### src/rtl/seq_detect_pkg.sv
// Shared constants and helpers for the programmable serial pattern detector.
// The reset-time pattern and length defaults live here so that every user agrees on them.
package seq_detect_pkg;

  localparam int          PAT_W_DEF = 8;
  localparam int          CNT_W_DEF = 16;
  localparam logic [31:0] DEF_PAT_C = 32'b101;
  localparam int          DEF_LEN_C = 3;

  // Width needed to hold a pattern length from 0 up to pat_w inclusive.
  function automatic int len_w(input int pat_w);
    return $clog2(pat_w + 1);
  endfunction

endpackage

### src/rtl/seq_match_cmp.sv
// Masked comparator: flags when the low len_i bits of the candidate history equal
// the low len_i bits of the pattern. Bits at or above len_i are ignored.
module seq_match_cmp
  import seq_detect_pkg::*;
#(
  parameter int PAT_W = PAT_W_DEF
) (
  input  logic [PAT_W-1:0]        hist_n_i,
  input  logic [PAT_W-1:0]        pat_i,
  input  logic [len_w(PAT_W)-1:0] len_i,
  output logic                    match_o
);

  logic [PAT_W-1:0] mask_s;

  // Thermometer mask with one bit set per active pattern position.
  always_comb begin
    mask_s = '0;
    for (int unsigned i = 0; i < PAT_W; i++) begin
      mask_s[i] = (32'(len_i) > i);
    end
  end

  assign match_o = (((hist_n_i ^ pat_i) & mask_s) == '0);

endmodule

### src/rtl/seq_detect_prog.sv
// Programmable serial pattern detector with runtime pattern/length/overlap selection.
// Optional saturating match counter is built only when SEQ_DETECT_COUNT_EN is defined.
module seq_detect_prog
  import seq_detect_pkg::*;
#(
  parameter int               PAT_W   = PAT_W_DEF,
  parameter int               CNT_W   = CNT_W_DEF,
  parameter logic [PAT_W-1:0] DEF_PAT = PAT_W'(DEF_PAT_C),
  parameter int               DEF_LEN = DEF_LEN_C
) (
  input  logic                    clk,
  input  logic                    reset,
  input  logic                    x,
  input  logic                    x_valid,
  input  logic                    cfg_load,
  input  logic [PAT_W-1:0]        cfg_pat,
  input  logic [len_w(PAT_W)-1:0] cfg_len,
  input  logic                    cfg_overlap,
  input  logic                    clear,
  output logic                    z,
  output logic [CNT_W-1:0]        match_count,
  output logic                    cfg_err
);

  localparam int LEN_W = len_w(PAT_W);

  logic [PAT_W-1:0] hist_q, hist_d;
  logic [LEN_W-1:0] fill_q, fill_d;
  logic [PAT_W-1:0] pat_q, pat_d;
  logic [LEN_W-1:0] len_q, len_d;
  logic             ovl_q, ovl_d;
  logic             z_q, z_d;
  logic             err_q, err_d;

  logic [PAT_W-1:0] hist_n_s;
  logic [LEN_W-1:0] fill_inc_s;
  logic             cmp_match_s;
  logic             cfg_ok_s;
  logic             sample_take_s;
  logic             match_take_s;

  assign hist_n_s      = {hist_q[PAT_W-2:0], x};
  assign fill_inc_s    = (fill_q == LEN_W'(PAT_W)) ? fill_q : fill_q + LEN_W'(1);
  assign cfg_ok_s      = (cfg_len != '0) && (cfg_len <= LEN_W'(PAT_W));
  assign sample_take_s = x_valid && !cfg_load && !clear;
  assign match_take_s  = sample_take_s && cmp_match_s && (fill_inc_s >= len_q);

  seq_match_cmp #(
    .PAT_W (PAT_W)
  ) u_cmp (
    .hist_n_i (hist_n_s),
    .pat_i    (pat_q),
    .len_i    (len_q),
    .match_o  (cmp_match_s)
  );

  // Next-state: clear beats cfg_load beats sampling; a colliding bit is dropped.
  always_comb begin
    hist_d = hist_q;
    fill_d = fill_q;
    pat_d  = pat_q;
    len_d  = len_q;
    ovl_d  = ovl_q;
    z_d    = 1'b0;
    err_d  = 1'b0;
    if (clear) begin
      hist_d = '0;
      fill_d = '0;
      if (cfg_load && cfg_ok_s) begin
        pat_d = cfg_pat;
        len_d = cfg_len;
        ovl_d = cfg_overlap;
      end else begin
        err_d = cfg_load;
      end
    end else if (cfg_load) begin
      if (cfg_ok_s) begin
        pat_d  = cfg_pat;
        len_d  = cfg_len;
        ovl_d  = cfg_overlap;
        hist_d = '0;
        fill_d = '0;
      end else begin
        err_d = 1'b1;
      end
    end else if (x_valid) begin
      hist_d = hist_n_s;
      // Non-overlapping mode restarts the window so matched bits are not reused.
      fill_d = (match_take_s && !ovl_q) ? '0 : fill_inc_s;
      z_d    = match_take_s;
    end else begin
      hist_d = hist_q;
      fill_d = fill_q;
    end
  end

  // State and registered outputs.
  always_ff @(posedge clk or negedge reset) begin
    if (!reset) begin
      hist_q <= '0;
      fill_q <= '0;
      pat_q  <= DEF_PAT;
      len_q  <= LEN_W'(DEF_LEN);
      ovl_q  <= 1'b1;
      z_q    <= 1'b0;
      err_q  <= 1'b0;
    end else begin
      hist_q <= hist_d;
      fill_q <= fill_d;
      pat_q  <= pat_d;
      len_q  <= len_d;
      ovl_q  <= ovl_d;
      z_q    <= z_d;
      err_q  <= err_d;
    end
  end

  assign z       = z_q;
  assign cfg_err = err_q;

`ifdef SEQ_DETECT_COUNT_EN
  logic [CNT_W-1:0] cnt_q, cnt_d;

  // Saturating match counter; it moves on the same edge that raises z.
  always_comb begin
    cnt_d = cnt_q;
    if (clear) begin
      cnt_d = '0;
    end else if (match_take_s && (cnt_q != '1)) begin
      cnt_d = cnt_q + CNT_W'(1);
    end else begin
      cnt_d = cnt_q;
    end
  end

  // Counter register.
  always_ff @(posedge clk or negedge reset) begin
    if (!reset) begin
      cnt_q <= '0;
    end else begin
      cnt_q <= cnt_d;
    end
  end

  assign match_count = cnt_q;
`else
  assign match_count = '0;
`endif

endmodule

### config.mk
export PLATFORM = ihp-sg13g2
export DESIGN_NAME = seq_detect_prog
export DESIGN_NICKNAME = d
export VERILOG_FILES = /design/src/rtl/seq_detect_pkg.sv /design/src/rtl/seq_match_cmp.sv /design/src/rtl/seq_detect_prog.sv
export SDC_FILE = /design/constraint.sdc
export NUM_CORES = 1
export LEC_CHECK = 0
export ABC_AREA = 0
export BUFFER_PORTS_ARGS = -buffer_cell sg13g2_buf_4
export CAP_MARGIN = 25
export CELL_PAD_IN_SITES_DETAIL_PLACEMENT = 1
export CELL_PAD_IN_SITES_GLOBAL_PLACEMENT = 1
export CORE_MARGIN = 35
export CORE_UTILIZATION = 45
export CTS_BUF_LIST = sg13g2_buf_8
export DETAILED_ROUTE_END_ITERATION = 16
export GPL_ROUTABILITY_DRIVEN = 0
export PLACE_DENSITY = 0.92
export SLEW_MARGIN = 20
export SYNTH_ARGS = -nofsm -noshare
export SYNTH_HDL_FRONTEND = slang
export SYNTH_SLANG_ARGS = --single-unit
### constraint.sdc
create_clock -name clk -period 1.7 [get_ports clk]
set_input_delay 0.34 -clock clk [delete_from_list [all_inputs] [get_ports clk]]
set_output_delay 0.34 -clock clk [all_outputs]
set_load 0.03 [all_outputs]
## After elaboration in Yosys (flattened, before gate mapping)

Cells that the tools add are included.

- Reductions and logical operators: 17
- Equality and inequality tests: 3
- Order comparisons: 10
- Bitwise logic cells: 2
- Add/subtract/negate cells: 1
- Mux-type cells: 29

Operator list:

| kind | number |
|---|---|
| 4-bit 2-to-1 mux | 10 |
| 8-bit 2-to-1 mux | 4 |
| 7-bit 2-to-1 mux | 4 |
| 4-bit by 3-bit greater-than comparator with 1-bit output (second input constant) | 4 |
| 1-bit 2-to-1 mux | 11 |
| 8-bit AND | 1 |
| 4-bit by 1-bit greater-than comparator with 1-bit output (second input constant) | 2 |
| 4-bit by 2-bit greater-than comparator with 1-bit output (second input constant) | 2 |
| 8-bit zero test | 1 |
| 8-bit XOR | 1 |
| 1-bit logical AND | 7 |
| 4-bit by 1-bit adder with 4-bit output (second input constant) | 1 |
| 4-bit == test (second input constant) | 1 |
| 4-bit >= comparator | 1 |
| 4-bit less-or-equal comparator (second input constant) | 1 |
| 2-bit nonzero test | 2 |
| 4-bit nonzero test | 1 |
| 1-bit zero test | 3 |
| 3-bit by 1-bit inequality test with 1-bit output (second input constant) | 1 |
| 3-bit AND reduction | 1 |
| 3-bit nonzero test | 1 |
| 2-bit by 1-bit inequality test with 1-bit output (second input constant) | 1 |
| 2-bit AND reduction | 1 |

- Bits in registers: 26
- Word-level logic and storage cells: 69
- Output and inout bits: 18
- Input bits: 19

## Logic depth before layout (Yosys ltp)

Gate-level depths: netlist (run 1).

- Depth in word-level cells: 10
- Depth in mapped cells: 8
- Depth with buffers taken out: 7

## Modules after synthesis

From an unflattened synthesis (run 1), not the netlist that was laid out.

- Cell total of the unflattened synthesis: 165
- Area, all modules: 2,601.5 sq um

By module, submodules not included:

| module | area an instance (sq um) | seq. area each (sq um) | times used | cells each |
|---|---|---|---|---|
| seq_detect_prog | 2,343.9 | 1,273.7 | 1 | 141 |
| seq_match_cmp | 257.6 | 0.0 | 1 | 24 |

## Least setup slack after synthesis (run 1)

No wires, ideal clock.

- Path type: input to register
- From: input cfg_len[0]
- To: register fill_q[3]
- Data required time: 1,572 ps
- Arrival time: 1,106 ps
- Stages: 8
- Library setup time: 128 ps
- Slack: 466 ps
- Buffers on the path: 2
- Cells stage by stage: nor3_1 > xnor2_1 > nand2_1 > buf_2 > and3_1 > buf_2 > nand2_1 > nand3_1

- Longest elaborated chain between the ends: 4
- Elaborated cells between the ends (all ways): 5
- Classes of those cells: 1 x order compare; 1 x eq/ne; 3 x reduce/logical

RTL lines:

| element | line | source |
|---|---|---|
| from (decl) | seq_detect_prog.sv:17 | `input logic [len_w(PAT_W)-1:0] cfg_len,` |
| 4-bit less-or-equal comparator / 4-bit nonzero test (equally long branches) | seq_detect_prog.sv:44 | `assign cfg_ok_s = (cfg_len != '0) && (cfg_len <= LEN_W'(PAT_W));` |
| 1-bit logical AND * | seq_detect_prog.sv:44 |  |
| 3-bit by 1-bit inequality test with 1-bit output (no source line) * | -- |  |
| 2-bit AND reduction (no source line) * | -- |  |
| to (signal assigned) | seq_detect_prog.sv:109 | `fill_q <= fill_d;` |
| to (decl) | seq_detect_prog.sv:28 | `logic [LEN_W-1:0] fill_q, fill_d;` |

Every way passes the cells marked *; elsewhere a longest branch is shown, timed or not.
A chain may end at the register's enable or synchronous reset.

## Final worst setup path (run 1)

- From: register fill_q[0]
- To: register fill_q[2]

- Longest elaborated chain between the ends: 9
- Elaborated cells between the ends (all ways): 10
- Classes of those cells: 1 x add/sub; 1 x order compare; 1 x eq/ne; 5 x mux; 2 x reduce/logical

RTL lines:

| element | line | source |
|---|---|---|
| 4-bit by 1-bit adder with 4-bit output / 4-bit == test (equally long branches) | seq_detect_prog.sv:43 | `assign fill_inc_s = (fill_q == LEN_W'(PAT_W)) ? fill_q : fill_q + LEN_W'(1);` |
| 4-bit 2-to-1 mux * | seq_detect_prog.sv:43 |  |
| 4-bit >= comparator | seq_detect_prog.sv:46 | `assign match_take_s = sample_take_s && cmp_match_s && (fill_inc_s >= len_q);` |
| 1-bit logical AND | seq_detect_prog.sv:46 |  |
| 1-bit logical AND | seq_detect_prog.sv:89 | `fill_d = (match_take_s && !ovl_q) ? '0 : fill_inc_s;` |
| 4-bit 2-to-1 mux * | seq_detect_prog.sv:89 |  |
| 4-bit 2-to-1 mux * | seq_detect_prog.sv:86 | `end else if (x_valid) begin` |
| 4-bit 2-to-1 mux * | seq_detect_prog.sv:76 | `end else if (cfg_load) begin` |
| 4-bit 2-to-1 mux * | seq_detect_prog.sv:66 | `if (clear) begin` |

Every way passes the cells marked *; elsewhere a longest branch is shown, timed or not. The select of a mux whose other input is x is not followed.

==> PnR_summary.wiki, run 1 <==
{| class="wikitable"
! Metric !! Value
|-
| Result of the run || complete, no violations
|-
| Clock latency at the later pin of the worst-skew pair || 140 ps
|-
| Global-route wire length before repair || between 8000 and 9000 microns
|-
| Pre-Repair DR Iteration Count || 4
|-
| Number of buffers created by CTS || 5
|-
| Critical Path Source Type || flip-flop
|-
| Remaining global-route overflow || 0
|-
| Placeable Area || 0.005378 sq mm
|-
| Worst-margin pin slew || between 300 and 400 ps
|-
| Die Span Y || ~140 microns
|-
| Post-cts sizing count || 0
|-
| HPWL after DPL || 4661 microns
|-
| Fraction of final layout cells with drive strength greater than 1 || between 10 and 15%
|-
| Areal power density over the cells || 501.0 mW/mm^2
|-
| Maximum number of pins on one net before global-route repair || 9
|-
| Die outline width || 145.0 microns
|-
| Yosys top cell by area || dfrbpq_1
|-
| Number of clock sinks || 26
|-
| Maximum fanout along the worst path || 8
|-
| Antenna violations before repair || 0
|-
| Area growth from synthesis to layout || 17.58%
|-
| Max-fanout violation count || 0
|-
| Leading cell type in the layout, fill and taps excluded || dfrbpq_1
|-
| Number of primary I/O pins || 37
|-
| Critical path buffer and inverter count || 0
|-
| Design Area, Final || 0.002974 sq mm
|-
| # placed instances || about 180
|-
| Final net count || 209
|-
| Vias in the first global route || 1,249
|-
| Count of hold buffers inserted by post-cts repair || 0
|-
| Hold Fails Final Rpt || 0
|-
| CTS H-tree lvls || 2
|-
| Number of buffers inserted to repair setup after CTS || 0
|-
| Gate Count Post-Synth || 159
|-
| Initial core utilization || 47.03%
|-
| Number of pins with negative max-slew slack in the final report || 0
|-
| Max capacitance violation total || 0
|-
| Cell area after technology mapping || 0.002529 sq mm
|-
| Number of vias after detailed routing || roughly 1,200
|-
| Number of well taps || 0
|-
| Placement Rows || 19
|-
| Total placed instance area || 0.002845 sq mm
|-
| Number of distinct library cells after synthesis || 24
|-
| Number of antenna cells inserted || 0
|-
| Most used cells in the layout excluding fill and tap cells || dfrbpq_1, o21ai_1, buf_4
|-
| Static power due to leakage || 146.0 nW
|-
| CTS clock-pin slew for the worst setup and hold paths || 30 ps
|-
| Unrepaired setup endpoints after global routing || false
|-
| Clock buffer depth || 2
|-
| Critical Path Sink Type || flip-flop
|-
| Synth warn || 1
|-
| Arr. time, crit path || 1570 ps
|-
| Total routing resource utilization after global routing || about 3.7%
|-
| Vias per inst || 6.163
|-
| Dominant delay contributor by cell family on the critical path || simple AND/OR/NAND/NOR gates
|-
| Total detailed-routing wirelength || 5700 microns
|-
| Clk root buf || buf_8
|-
| Worst setup skew after layout || 1.728 ps
|-
| Critical path start-end classification || flip-flop to flip-flop
|-
| Count of endpoints failing setup in the final report || 0
|-
| Total Negative Setup Slacks || 0 ps
|-
| Max-slew headroom at the worst pin || 85.98%
|-
| Number of port buffers || 20
|-
| Required time at the endpoint of the critical path || 1710 ps
|-
| DRC violations left || 0
|-
| Highest attainable clock frequency || roughly 0.64 GHz
|-
| Synthesized area per cell || 15.91 sq um
|-
| Top post-synthesis cells by area || dfrbpq_1, o21ai_1, buf_1
|-
| Slowest library cell on the worst path || nand3_1
|-
| Area share of the largest cell type after synthesis || 50.37%
|-
| Filler-free cell count of the finished design || 190
|-
| Worst ir drop on vdd || 2835 uV
|-
| Class of the tightest hold or removal check || flip-flop to flip-flop
|-
| Final Cycle Share || 91.41%
|-
| Die ar. || 0.02102 sq mm
|-
| Fin crit period || approximately 1600 ps
|-
| Post-DR wirelength/cell || 30.00 microns
|-
| CTS tree || done
|-
| Maximum single-stage delay on the critical path || 300 ps
|-
| Crit path cell chain || nand3_1 > xnor2_1 > nand4_1 > o21ai_1 > nand3_1 > o21ai_1 > a22oi_1
|-
| Post-detailed-route count of antenna-violating nets || 0
|-
| Number of synthesized register bits || 26
|-
| Detailed Route Iter0 Violations || 46
|-
| Sequential cell area fraction in the yosys report || between 50% and 60%
|}
final cells by class:
type	instances	area, sq um
fillers	374	2404
tie cells	16	116.1
clock inverters	2	10.89
repair buffers	29	355.6
clock buffers	5	117.9
inverters	11	59.88
flip-flops and latches	26	1274
multi-input cells	101	1040
sequential cells by signal, indices dropped and copies added, names as in the netlist:
signal / count
z: 1
pat_q: 8
cfg_err: 1
len_q: 4
hist_q: 7
ovl_q: 1
fill_q: 4
logic make-up after synthesis:
logic type	count (synthesis)	share of synthesized area, %
and+or+nand+nor	46	15.50
AOI/OAI and AO/OA	37	14.26
xor gates and xnor gates	11	6.314
muxes	7	5.022
DFF	26	50.37
other	1	0.2870
buffers and inverters	31	8.251
worst register-to-register path, stage by stage (launching register included):
cell	delay [ps]
dfrbpq_1	270
nand3_1	170
xnor2_1	160
nand4_1	120
o21ai_1	110
nand3_1	300
o21ai_1	180
a22oi_1	110
routing by layer:
layer   share of wire, %  up-vias  routed length [microns]  GRT usage [%]
Metal2                54      556                     3094          9.670
Metal5                 0        -                        0              0
Metal3                43       22                     2441          5.643
Metal1                 -      593                        -              -
Metal4               2.9        0                      164              0
Yosys cell counts:
| cell type | instances |
|---|---|
| a21o_1 | 1 |
| a21oi_1 | 5 |
| a221oi_1 | 1 |
| a22oi_1 | 9 |
| and2_1 | 2 |
| and3_1 | 2 |
| buf_1 | 18 |
| buf_2 | 2 |
| dfrbpq_1 | 26 |
| inv_1 | 11 |
| mux2_1 | 7 |
| nand2_1 | 11 |
| nand2b_1 | 5 |
| nand3_1 | 4 |
| nand4_1 | 2 |
| nor2_1 | 12 |
| nor2b_1 | 3 |
| nor2b_2 | 1 |
| nor3_1 | 3 |
| nor4_1 | 1 |
| o21ai_1 | 21 |
| tielo | 1 |
| xnor2_1 | 8 |
| xor2_1 | 3 |
final timing paths:
check | startpoint | to | slack [ps] | cells past startpoint
max | fill_q[0]$_DFFE_PN0P_ | fill_q[2]$_DFFE_PN0P_ | 150 | 7
min in group asynchronous | reset | pat_q[3]$_DFFE_PN0P_ | 400 | 1
max in group asynchronous | reset | fill_q[3]$_DFFE_PN0P_ | 840 | 3
min reg2reg | pat_q[0]$_DFFE_PN1P_ | pat_q[0]$_DFFE_PN1P_ | 290 | 2
max reg2reg | fill_q[0]$_DFFE_PN0P_ | fill_q[2]$_DFFE_PN0P_ | 150 | 7
min | pat_q[0]$_DFFE_PN1P_ | pat_q[0]$_DFFE_PN1P_ | 290 | 2
where the power goes:
group | internal [W] | switching (W)
sequential | 0.000897 | 0.0000342
clock | 0.000221 | 0.000144
combinational | 0.0000830 | 0.000111
stage by stage:
stage | utilization [%] | power, W | setup slack [ps] | hold slack [ps]
finish | 55.30 | 0.001490 | 146.1 | 293.6
global placement | 52.90 | 0.001113 | 237.2 | 285.0
detailed placement | 52.90 | 0.001126 | 67.35 | 290.9
global route | 55.30 | 0.001540 | 14.90 | 323.8
floorplan | - | 0.001060 | 466.1 | 272.5
CTS | 55.30 | 0.001494 | 167.4 | 298.9
(Power assumes the default switching activity.)
==> inputs of run 2 (changes only) <==
--- a/config.mk
+++ b/config.mk
@@ -14,9 +14,9 @@
 export CORE_UTILIZATION = 45
 export CTS_BUF_LIST = sg13g2_buf_8
 export DETAILED_ROUTE_END_ITERATION = 16
-export GPL_ROUTABILITY_DRIVEN = 0
+export GPL_ROUTABILITY_DRIVEN = 1
+export MAX_ROUTING_LAYER = Metal4
 export PLACE_DENSITY = 0.92
-export SLEW_MARGIN = 20
 export SYNTH_ARGS = -nofsm -noshare
 export SYNTH_HDL_FRONTEND = slang
 export SYNTH_SLANG_ARGS = --single-unit
==> run 2 against run 1 <==
- cell count unchanged
- routed wire length increased by 0.39%
- sequential share of layout area unchanged
- maximum frequency increased by 0.51%
- via count decreased by 1.5%
- count of clock-buffer cells in the layout unchanged
- first-iteration DRC count increased by 11%
- die area unchanged
- clock power about the same
- register-to-register slack about the same
- critical path type unchanged
- critical endpoint unchanged
- largest cell class unchanged
- highest routed layer unchanged
==> PnR_summary.wiki, run 2 (same netlist as run 1, synthesis figures left out) <==
{| class="wikitable"
! Metric !! Value
|-
| Result of the run || complete, no violations
|-
| Areal power density over the cells || 500.9 mW/mm^2 (about the same)
|-
| Source of the critical timing path || fill_q[0]$_DFFE_PN0P_
|-
| Arr. time, crit path || 1560 ps (about the same)
|-
| Most used cells in the layout excluding fill and tap cells || dfrbpq_1, o21ai_1, buf_4
|-
| CTS clock-pin slew for the worst setup and hold paths || 30 ps (about the same)
|-
| Count of hold buffers inserted by post-cts repair || 0 (unchanged)
|-
| Final Worst Setup Slack || 154.0 ps (+7.941 ps)
|-
| Sequential share of power || 62.5% (about the same)
|-
| Number of flip-flops in the largest register || 8 (unchanged)
|-
| Clock buffer depth || 2 (unchanged)
|-
| Leading cell type in the layout, fill and taps excluded || dfrbpq_1
|-
| Maximum fanout along the worst path || 8 (unchanged)
|-
| Number of clock sinks || 26 (unchanged)
|-
| Post-DR wirelength/cell || 30.12 microns (+0.39%)
|-
| Total Metal3 wirelength after detailed routing || 2421 microns (-0.82%)
|-
| Placement Rows || 19 (unchanged)
|-
| Worst-margin pin slew || 348.9 ps (-2.643 ps)
|-
| Pre-Repair DR Iteration Count || 4 (unchanged)
|-
| Die Span Y || 145.0 microns (unchanged)
|-
| Total Negative Setup Slacks || 0 ps (unchanged)
|-
| Worst ir drop on vdd || 2821 uV (-0.49%)
|-
| Number of vias after detailed routing || 1,154 (-1.5%)
|-
| Worst slack at placement || 67.35 ps (unchanged)
|-
| Net switching power || 0.0002892 W (about the same)
|-
| Internal power of the cells || 0.001200 W (about the same)
|-
| FF+latch area || 0.001274 sq mm (unchanged)
|-
| Detailed Route Iter0 Violations || 51 (+11%)
|-
| Highest attainable clock frequency || 0.6468 GHz (+0.51%)
|-
| Antenna violations before repair || 0 (unchanged)
|-
| Fill cell instance count of the final layout || 374 (unchanged)
|-
| Count of endpoints failing setup in the final report || 0 (unchanged)
|-
| Number of pins with negative max-slew slack in the final report || 0 (unchanged)
|-
| Clock latency at the later pin of the worst-skew pair || 140 ps (about the same)
|-
| Required time at the endpoint of the critical path || 1710 ps (about the same)
|-
| Final weighted congestion in routability-driven placement || ~0.65
|-
| DRC violations left || 0 (unchanged)
|-
| Clock share of power || 24.4% (about the same)
|-
| Fin crit period || 1546 ps (-7.941 ps)
|-
| Number of buffers inserted to repair setup after CTS || 0 (unchanged)
|-
| Total placed instance area || 0.002845 sq mm (unchanged)
|-
| Total length of routed Metal4 wires || 209 microns (+27%)
|-
| Die outline width || 145.0 microns (unchanged)
|-
| Design Area, Final || 0.002974 sq mm (unchanged)
|-
| Final Cycle Share || 90.94% (-0.47 points)
|-
| Max capacitance violation total || 0 (unchanged)
|-
| Class of the tightest hold or removal check || flip-flop to flip-flop
|-
| Register with the most flip-flops || pat_q
|-
| Worst setup skew after layout || 1.765 ps (+0.03651 ps)
|-
| CTS tree || done
|-
| Static power due to leakage || 146.0 nW (unchanged)
|-
| Post-detailed-route count of antenna-violating nets || 0 (unchanged)
|-
| Remaining global-route overflow || 0 (unchanged)
|-
| Maximum number of pins on one net before global-route repair || 9 (unchanged)
|-
| Top layer reached by signal wires || Metal4
|-
| Number of antenna cells inserted || 0 (unchanged)
|-
| Clk root buf || buf_8
|-
| Critical Path Sink Type || flip-flop
|-
| Combinational share of power || 13.1% (about the same)
|-
| Number of buffers created by CTS || 5 (unchanged)
|-
| Total routing resource utilization after global routing || 5.135% (+1.4 points)
|-
| Registers with the most flip-flops || pat_q (8), hist_q (7)
|-
| Number of port buffers || 20 (unchanged)
|-
| CTS H-tree lvls || 2 (unchanged)
|-
| Max-fanout violation count || 0 (unchanged)
|-
| Net switching fraction of the power || 19.41% (about the same)
|-
| Vias per inst || 6.074 (-1.5%)
|-
| Placeable Area || 0.005378 sq mm (unchanged)
|-
| Sum of routed wire segments on Metal2 || 3092 microns (about the same)
|-
| Number of primary I/O pins || 37 (unchanged)
|-
| Footprint of the multi-input gates || 0.001040 sq mm (unchanged)
|-
| Unrepaired setup endpoints after global routing || false
|-
| Number of well taps || 0 (unchanged)
|-
| Critical Path Source Type || flip-flop
|-
| Global-route wire length before repair || 8870 microns (+0.33%)
|-
| Area growth from synthesis to layout || 17.58% (unchanged)
|-
| Launching point of the worst reg2reg path || fill_q[0]$_DFFE_PN0P_
|-
| Critical path start-end classification || flip-flop to flip-flop
|-
| Post-cts sizing count || 0 (unchanged)
|-
| Worst hold path startpoint || pat_q[0]$_DFFE_PN1P_
|-
| Max-slew headroom at the worst pin || 86.09% (+0.11 points)
|-
| Final net count || 209 (unchanged)
|-
| Total detailed-routing wirelength || 5722 microns (+0.39%)
|-
| Hold Fails Final Rpt || 0 (unchanged)
|-
| Initial core utilization || 47.03% (unchanged)
|-
| Vias in the first global route || 1,263 (+1.1%)
|-
| Die ar. || 0.02102 sq mm (unchanged)
|-
| HPWL after DPL || 4661 microns (unchanged)
|-
| Fraction of final layout cells with drive strength greater than 1 || 13.68% (unchanged)
|}
run 2: cell counts in the layout (fill, tap and decap cells not counted):
No cell type changed its count.
run 2: path summary, 6_finish.rpt:
path | to | cells after the start | slack, ps
worst min-delay path | pat_q[0]$_DFFE_PN1P_ | 2 | 300
worst max-delay path | fill_q[2]$_DFFE_PN0P_ | 7 | 150
worst min register to register | pat_q[0]$_DFFE_PN1P_ | 2 | 300
max in group asynchronous | fill_q[3]$_DFFE_PN0P_ | 3 | 840
worst max register to register | fill_q[2]$_DFFE_PN0P_ | 7 | 150
min in group asynchronous | hist_q[2]$_DFFE_PN0P_ | 1 | 400
run 2: cell type report:
type                       count  share of cell area (%)
clock buffer                   5                   3.966
clock inverter                 2                  0.3661
multi-input combinational    101                   34.96
tie                           16                   3.905
inverter                      11                   2.013
sequential                    26                   42.83
timing repair buffer          29                   11.96
run 2: power groups by stage:
stage	clock network, W	registers [W]	logic (W)
after CTS	0.000371	0.000931	0.000192
after floorplan	0	0.000929	0.000131
final	0.000364	0.000931	0.000195
after detailed placement	0	0.000938	0.000187
after global routing	0.000388	0.000935	0.000216
after global placement	0	0.000937	0.000176
run 2: critical path, stage by stage, from the launching register on:
cell	delay, ps
dfrbpq_1	270
nand3_1	170
xnor2_1	150
nand4_1	120
o21ai_1	110
nand3_1	310
o21ai_1	180
a22oi_1	100
run 2: metal layers:
metal | GRT usage (%) | vias up
Metal1 | - | 594
Metal2 | 9.504 | 533
Metal3 | 5.741 | 27
Metal4 | 0 | 0
Metal5 | - | -
run 2: per-stage QoR:
stage | hold slack (ps) | util, % | instances | power [W]
after floorplan | 272.5 | - | 174 | 0.001060
after global placement | 285.0 | 52.90 | 183 | 0.001113
after detailed placement | 290.9 | 52.90 | 183 | 0.001126
after CTS | 298.9 | 55.30 | 190 | 0.001494
after global routing | 323.8 | 55.30 | 190 | 0.001539
final | 295.7 | 55.30 | 190 | 0.001490
==> inputs of run 3 (changes only) <==
--- a/config.mk
+++ b/config.mk
@@ -11,12 +11,11 @@
 export CELL_PAD_IN_SITES_DETAIL_PLACEMENT = 1
 export CELL_PAD_IN_SITES_GLOBAL_PLACEMENT = 1
 export CORE_MARGIN = 35
-export CORE_UTILIZATION = 45
+export CORE_UTILIZATION = 40
 export CTS_BUF_LIST = sg13g2_buf_8
 export DETAILED_ROUTE_END_ITERATION = 16
-export GPL_ROUTABILITY_DRIVEN = 1
 export MAX_ROUTING_LAYER = Metal4
-export PLACE_DENSITY = 0.92
+export PLACE_DENSITY = 0.84
 export SYNTH_ARGS = -nofsm -noshare
 export SYNTH_HDL_FRONTEND = slang
 export SYNTH_SLANG_ARGS = --single-unit
==> run 3 against run 2 <==
- clock power is essentially flat
- total power shrank 0.38%
- maximum frequency increased by 1.0%
- clock skew is essentially flat
- sequential power about the same
- count of clock-buffer cells in the layout unchanged
- critical path type unchanged
==> PnR_summary.wiki, run 3 (same netlist as run 1, synthesis figures left out) <==
{| class="wikitable"
! Metric !! Value
|-
| Maximum single-stage delay on the critical path || 290 ps (-20 ps)
|-
| Number of flip-flops in the largest register || 8 (unchanged)
|-
| Number of port buffers || 20 (unchanged)
|-
| Design Area, Final || 0.002974 sq mm (unchanged)
|-
| Highest attainable clock frequency || 0.6535 GHz (+1.0%)
|-
| Crit path cell chain || nand3_1 > xnor2_1 > nand4_1 > o21ai_1 > nand3_1 > o21ai_1 > nand3_1
|-
| Number of vias after detailed routing || 1,107 (-4.1%)
|-
| Number of primary I/O pins || 37 (unchanged)
|-
| Total routing resource utilization after global routing || 4.688% (-0.45 points)
|-
| Static power due to leakage || 184.8 nW (+27%)
|-
| Max-fanout violation count || 0 (unchanged)
|-
| DRC violations left || 0 (unchanged)
|-
| Registers with the most flip-flops || pat_q (8), hist_q (7)
|-
| Total placed instance area || 0.002845 sq mm (unchanged)
|-
| CP dominant cell by count || nand3_1
|-
| Slowest library cell on the worst path || nand3_1
|-
| Number of buffers inserted to repair setup after CTS || 0 (unchanged)
|-
| Class of the tightest hold or removal check || flip-flop to flip-flop
|-
| Count of endpoints failing setup in the final report || 0 (unchanged)
|-
| Worst-margin pin slew || 322.4 ps (-26.47 ps)
|-
| Arr. time, crit path || 1550 ps (about the same)
|-
| Total detailed-routing wirelength || 5369 microns (-6.2%)
|-
| Number of antenna cells inserted || 0 (unchanged)
|-
| Required time at the endpoint of the critical path || 1720 ps (about the same)
|-
| Die ar. || 0.02236 sq mm (+6.4%)
|-
| Unrepaired setup endpoints after global routing || false
|-
| Critical Path Sink Type || flip-flop
|-
| Core utilization of the finished layout || 49.67% (-5.6 points)
|-
| HPWL after DPL || 4585 microns (-1.6%)
|-
| Final weighted congestion in routability-driven placement || 0.6763 (+3.7%)
|-
| Maximum fanout along the worst path || 8 (unchanged)
|-
| Worst setup skew after layout || 1.468 ps (-0.2973 ps)
|-
| Global-route wire length before repair || 8287 microns (-6.6%)
|-
| Count of hold buffers inserted by post-cts repair || 0 (unchanged)
|-
| Leading cell type in the layout, fill and taps excluded || dfrbpq_1
|-
| Initial core utilization || 42.24% (-4.8 points)
|-
| Post-detailed-route count of antenna-violating nets || 0 (unchanged)
|-
| Fraction of final layout cells with drive strength greater than 1 || 13.68% (unchanged)
|-
| Vias in the first global route || 1,236 (-2.1%)
|-
| Detailed Route Iter0 Violations || 24 (-53%)
|-
| Pre-Repair DR Iteration Count || 2 (-2)
|-
| Clk root buf || buf_8
|-
| Critical path start-end classification || flip-flop to flip-flop
|-
| Area growth from synthesis to layout || 17.58% (unchanged)
|-
| Hold Fails Final Rpt || 0 (unchanged)
|-
| Hold slack final || 299.8 ps (+4.071 ps)
|-
| Die Span Y || 149.5 microns (+3.1%)
|-
| Final Cycle Share || 90.02% (-0.93 points)
|-
| Result of the run || complete, no violations
|-
| Number of well taps || 0 (unchanged)
|-
| Max capacitance violation total || 0 (unchanged)
|-
| CTS tree || done
|-
| Number of clock sinks || 26 (unchanged)
|-
| Fin crit period || 1530 ps (-15.74 ps)
|-
| Antenna violations before repair || 0 (unchanged)
|-
| Final net count || 209 (unchanged)
|-
| Remaining global-route overflow || 0 (unchanged)
|-
| Placeable Area || 0.005988 sq mm (+11%)
|-
| Most used cells in the layout excluding fill and tap cells || dfrbpq_1, o21ai_1, buf_4
|-
| CTS clock-pin slew for the worst setup and hold paths || 30 ps (about the same)
|-
| Areal power density over the cells || 499.0 mW/mm^2 (-0.38%)
|-
| FF+latch area || 0.001274 sq mm (unchanged)
|-
| CTS H-tree lvls || 2 (unchanged)
|-
| Clock latency at the later pin of the worst-skew pair || 140 ps (about the same)
|-
| Post-DR wirelength/cell || 28.26 microns (-6.2%)
|-
| Post-cts sizing count || 0 (unchanged)
|-
| Max-slew headroom at the worst pin || 87.14% (+1.1 points)
|-
| Worst ir drop on vdd || 5203 uV (+84%)
|-
| Vias per inst || 5.826 (-4.1%)
|-
| Maximum number of pins on one net before global-route repair || 9 (unchanged)
|-
| Footprint of the multi-input gates || 0.001040 sq mm (unchanged)
|-
| Die outline width || 149.5 microns (+3.1%)
|-
| Fill cell instance count of the final layout || 420 (+12%)
|-
| Register with the most flip-flops || pat_q
|-
| Number of buffers created by CTS || 5 (unchanged)
|-
| Critical Path Source Type || flip-flop
|-
| Total Negative Setup Slacks || 0 ps (unchanged)
|-
| Placement Rows || 20 (+1)
|-
| Number of pins with negative max-slew slack in the final report || 0 (unchanged)
|-
| Clock buffer depth || 2 (unchanged)
|}
-- run 3: worst max-delay path: cells and delay by family (launching register included) --
kind             cells  cell delay, ps
XOR/XNOR             1             150
AO/OA/AOI/OAI        2             290
flip-flops           1             260
AND/OR/NAND/NOR      4             710
-- run 3: metrics by stage --
stage,setup slack (ps),instances,power [W]
floorplan,466.1,174,0.001060
global placement,238.9,183,0.001115
detailed placement,127.9,183,0.001123
CTS,183.7,190,0.001493
global route,31.77,190,0.001538
finish,169.7,190,0.001484
-- run 3: final timing paths --
check	endpoint	from	cells past startpoint	slack (ps)
setup / recovery	fill_q[1]$_DFFE_PN0P_	fill_q[0]$_DFFE_PN0P_	7	170
hold / removal	pat_q[0]$_DFFE_PN1P_	pat_q[0]$_DFFE_PN1P_	2	300
setup reg to reg	fill_q[1]$_DFFE_PN0P_	fill_q[0]$_DFFE_PN0P_	7	170
hold reg to reg	pat_q[0]$_DFFE_PN1P_	pat_q[0]$_DFFE_PN1P_	2	300
max in group asynchronous	pat_q[0]$_DFFE_PN1P_	reset	2	1010
min in group asynchronous	pat_q[7]$_DFFE_PN0P_	reset	1	400
-- run 3: report_power, final --
group	switching [W]	internal, W
Combinational	0.000105	0.0000829
Sequential	0.0000338	0.000897
Clock	0.000145	0.000221
Total	0.000284	0.00120
-- run 3: layer usage --
metal   wire [microns]  global-route usage, %  share of wire (%)  vias to the layer above
Metal1               -                      -                  -                      596
Metal2            2958                  8.018                 55                      505
Metal3            2397                  5.762                 45                        6
Metal4              13                      0               0.24                        0
Metal5               0                      -                  0                        -
-- run 3: final cells by class --
type | instances | share of cell area (%)
inverters | 11 | 2.013
multi-input cells | 101 | 34.96
clock inverters | 2 | 0.3661
tie cells | 16 | 3.905
flip-flops and latches | 26 | 42.83
clock buffers | 5 | 3.966
repair buffers | 29 | 11.96
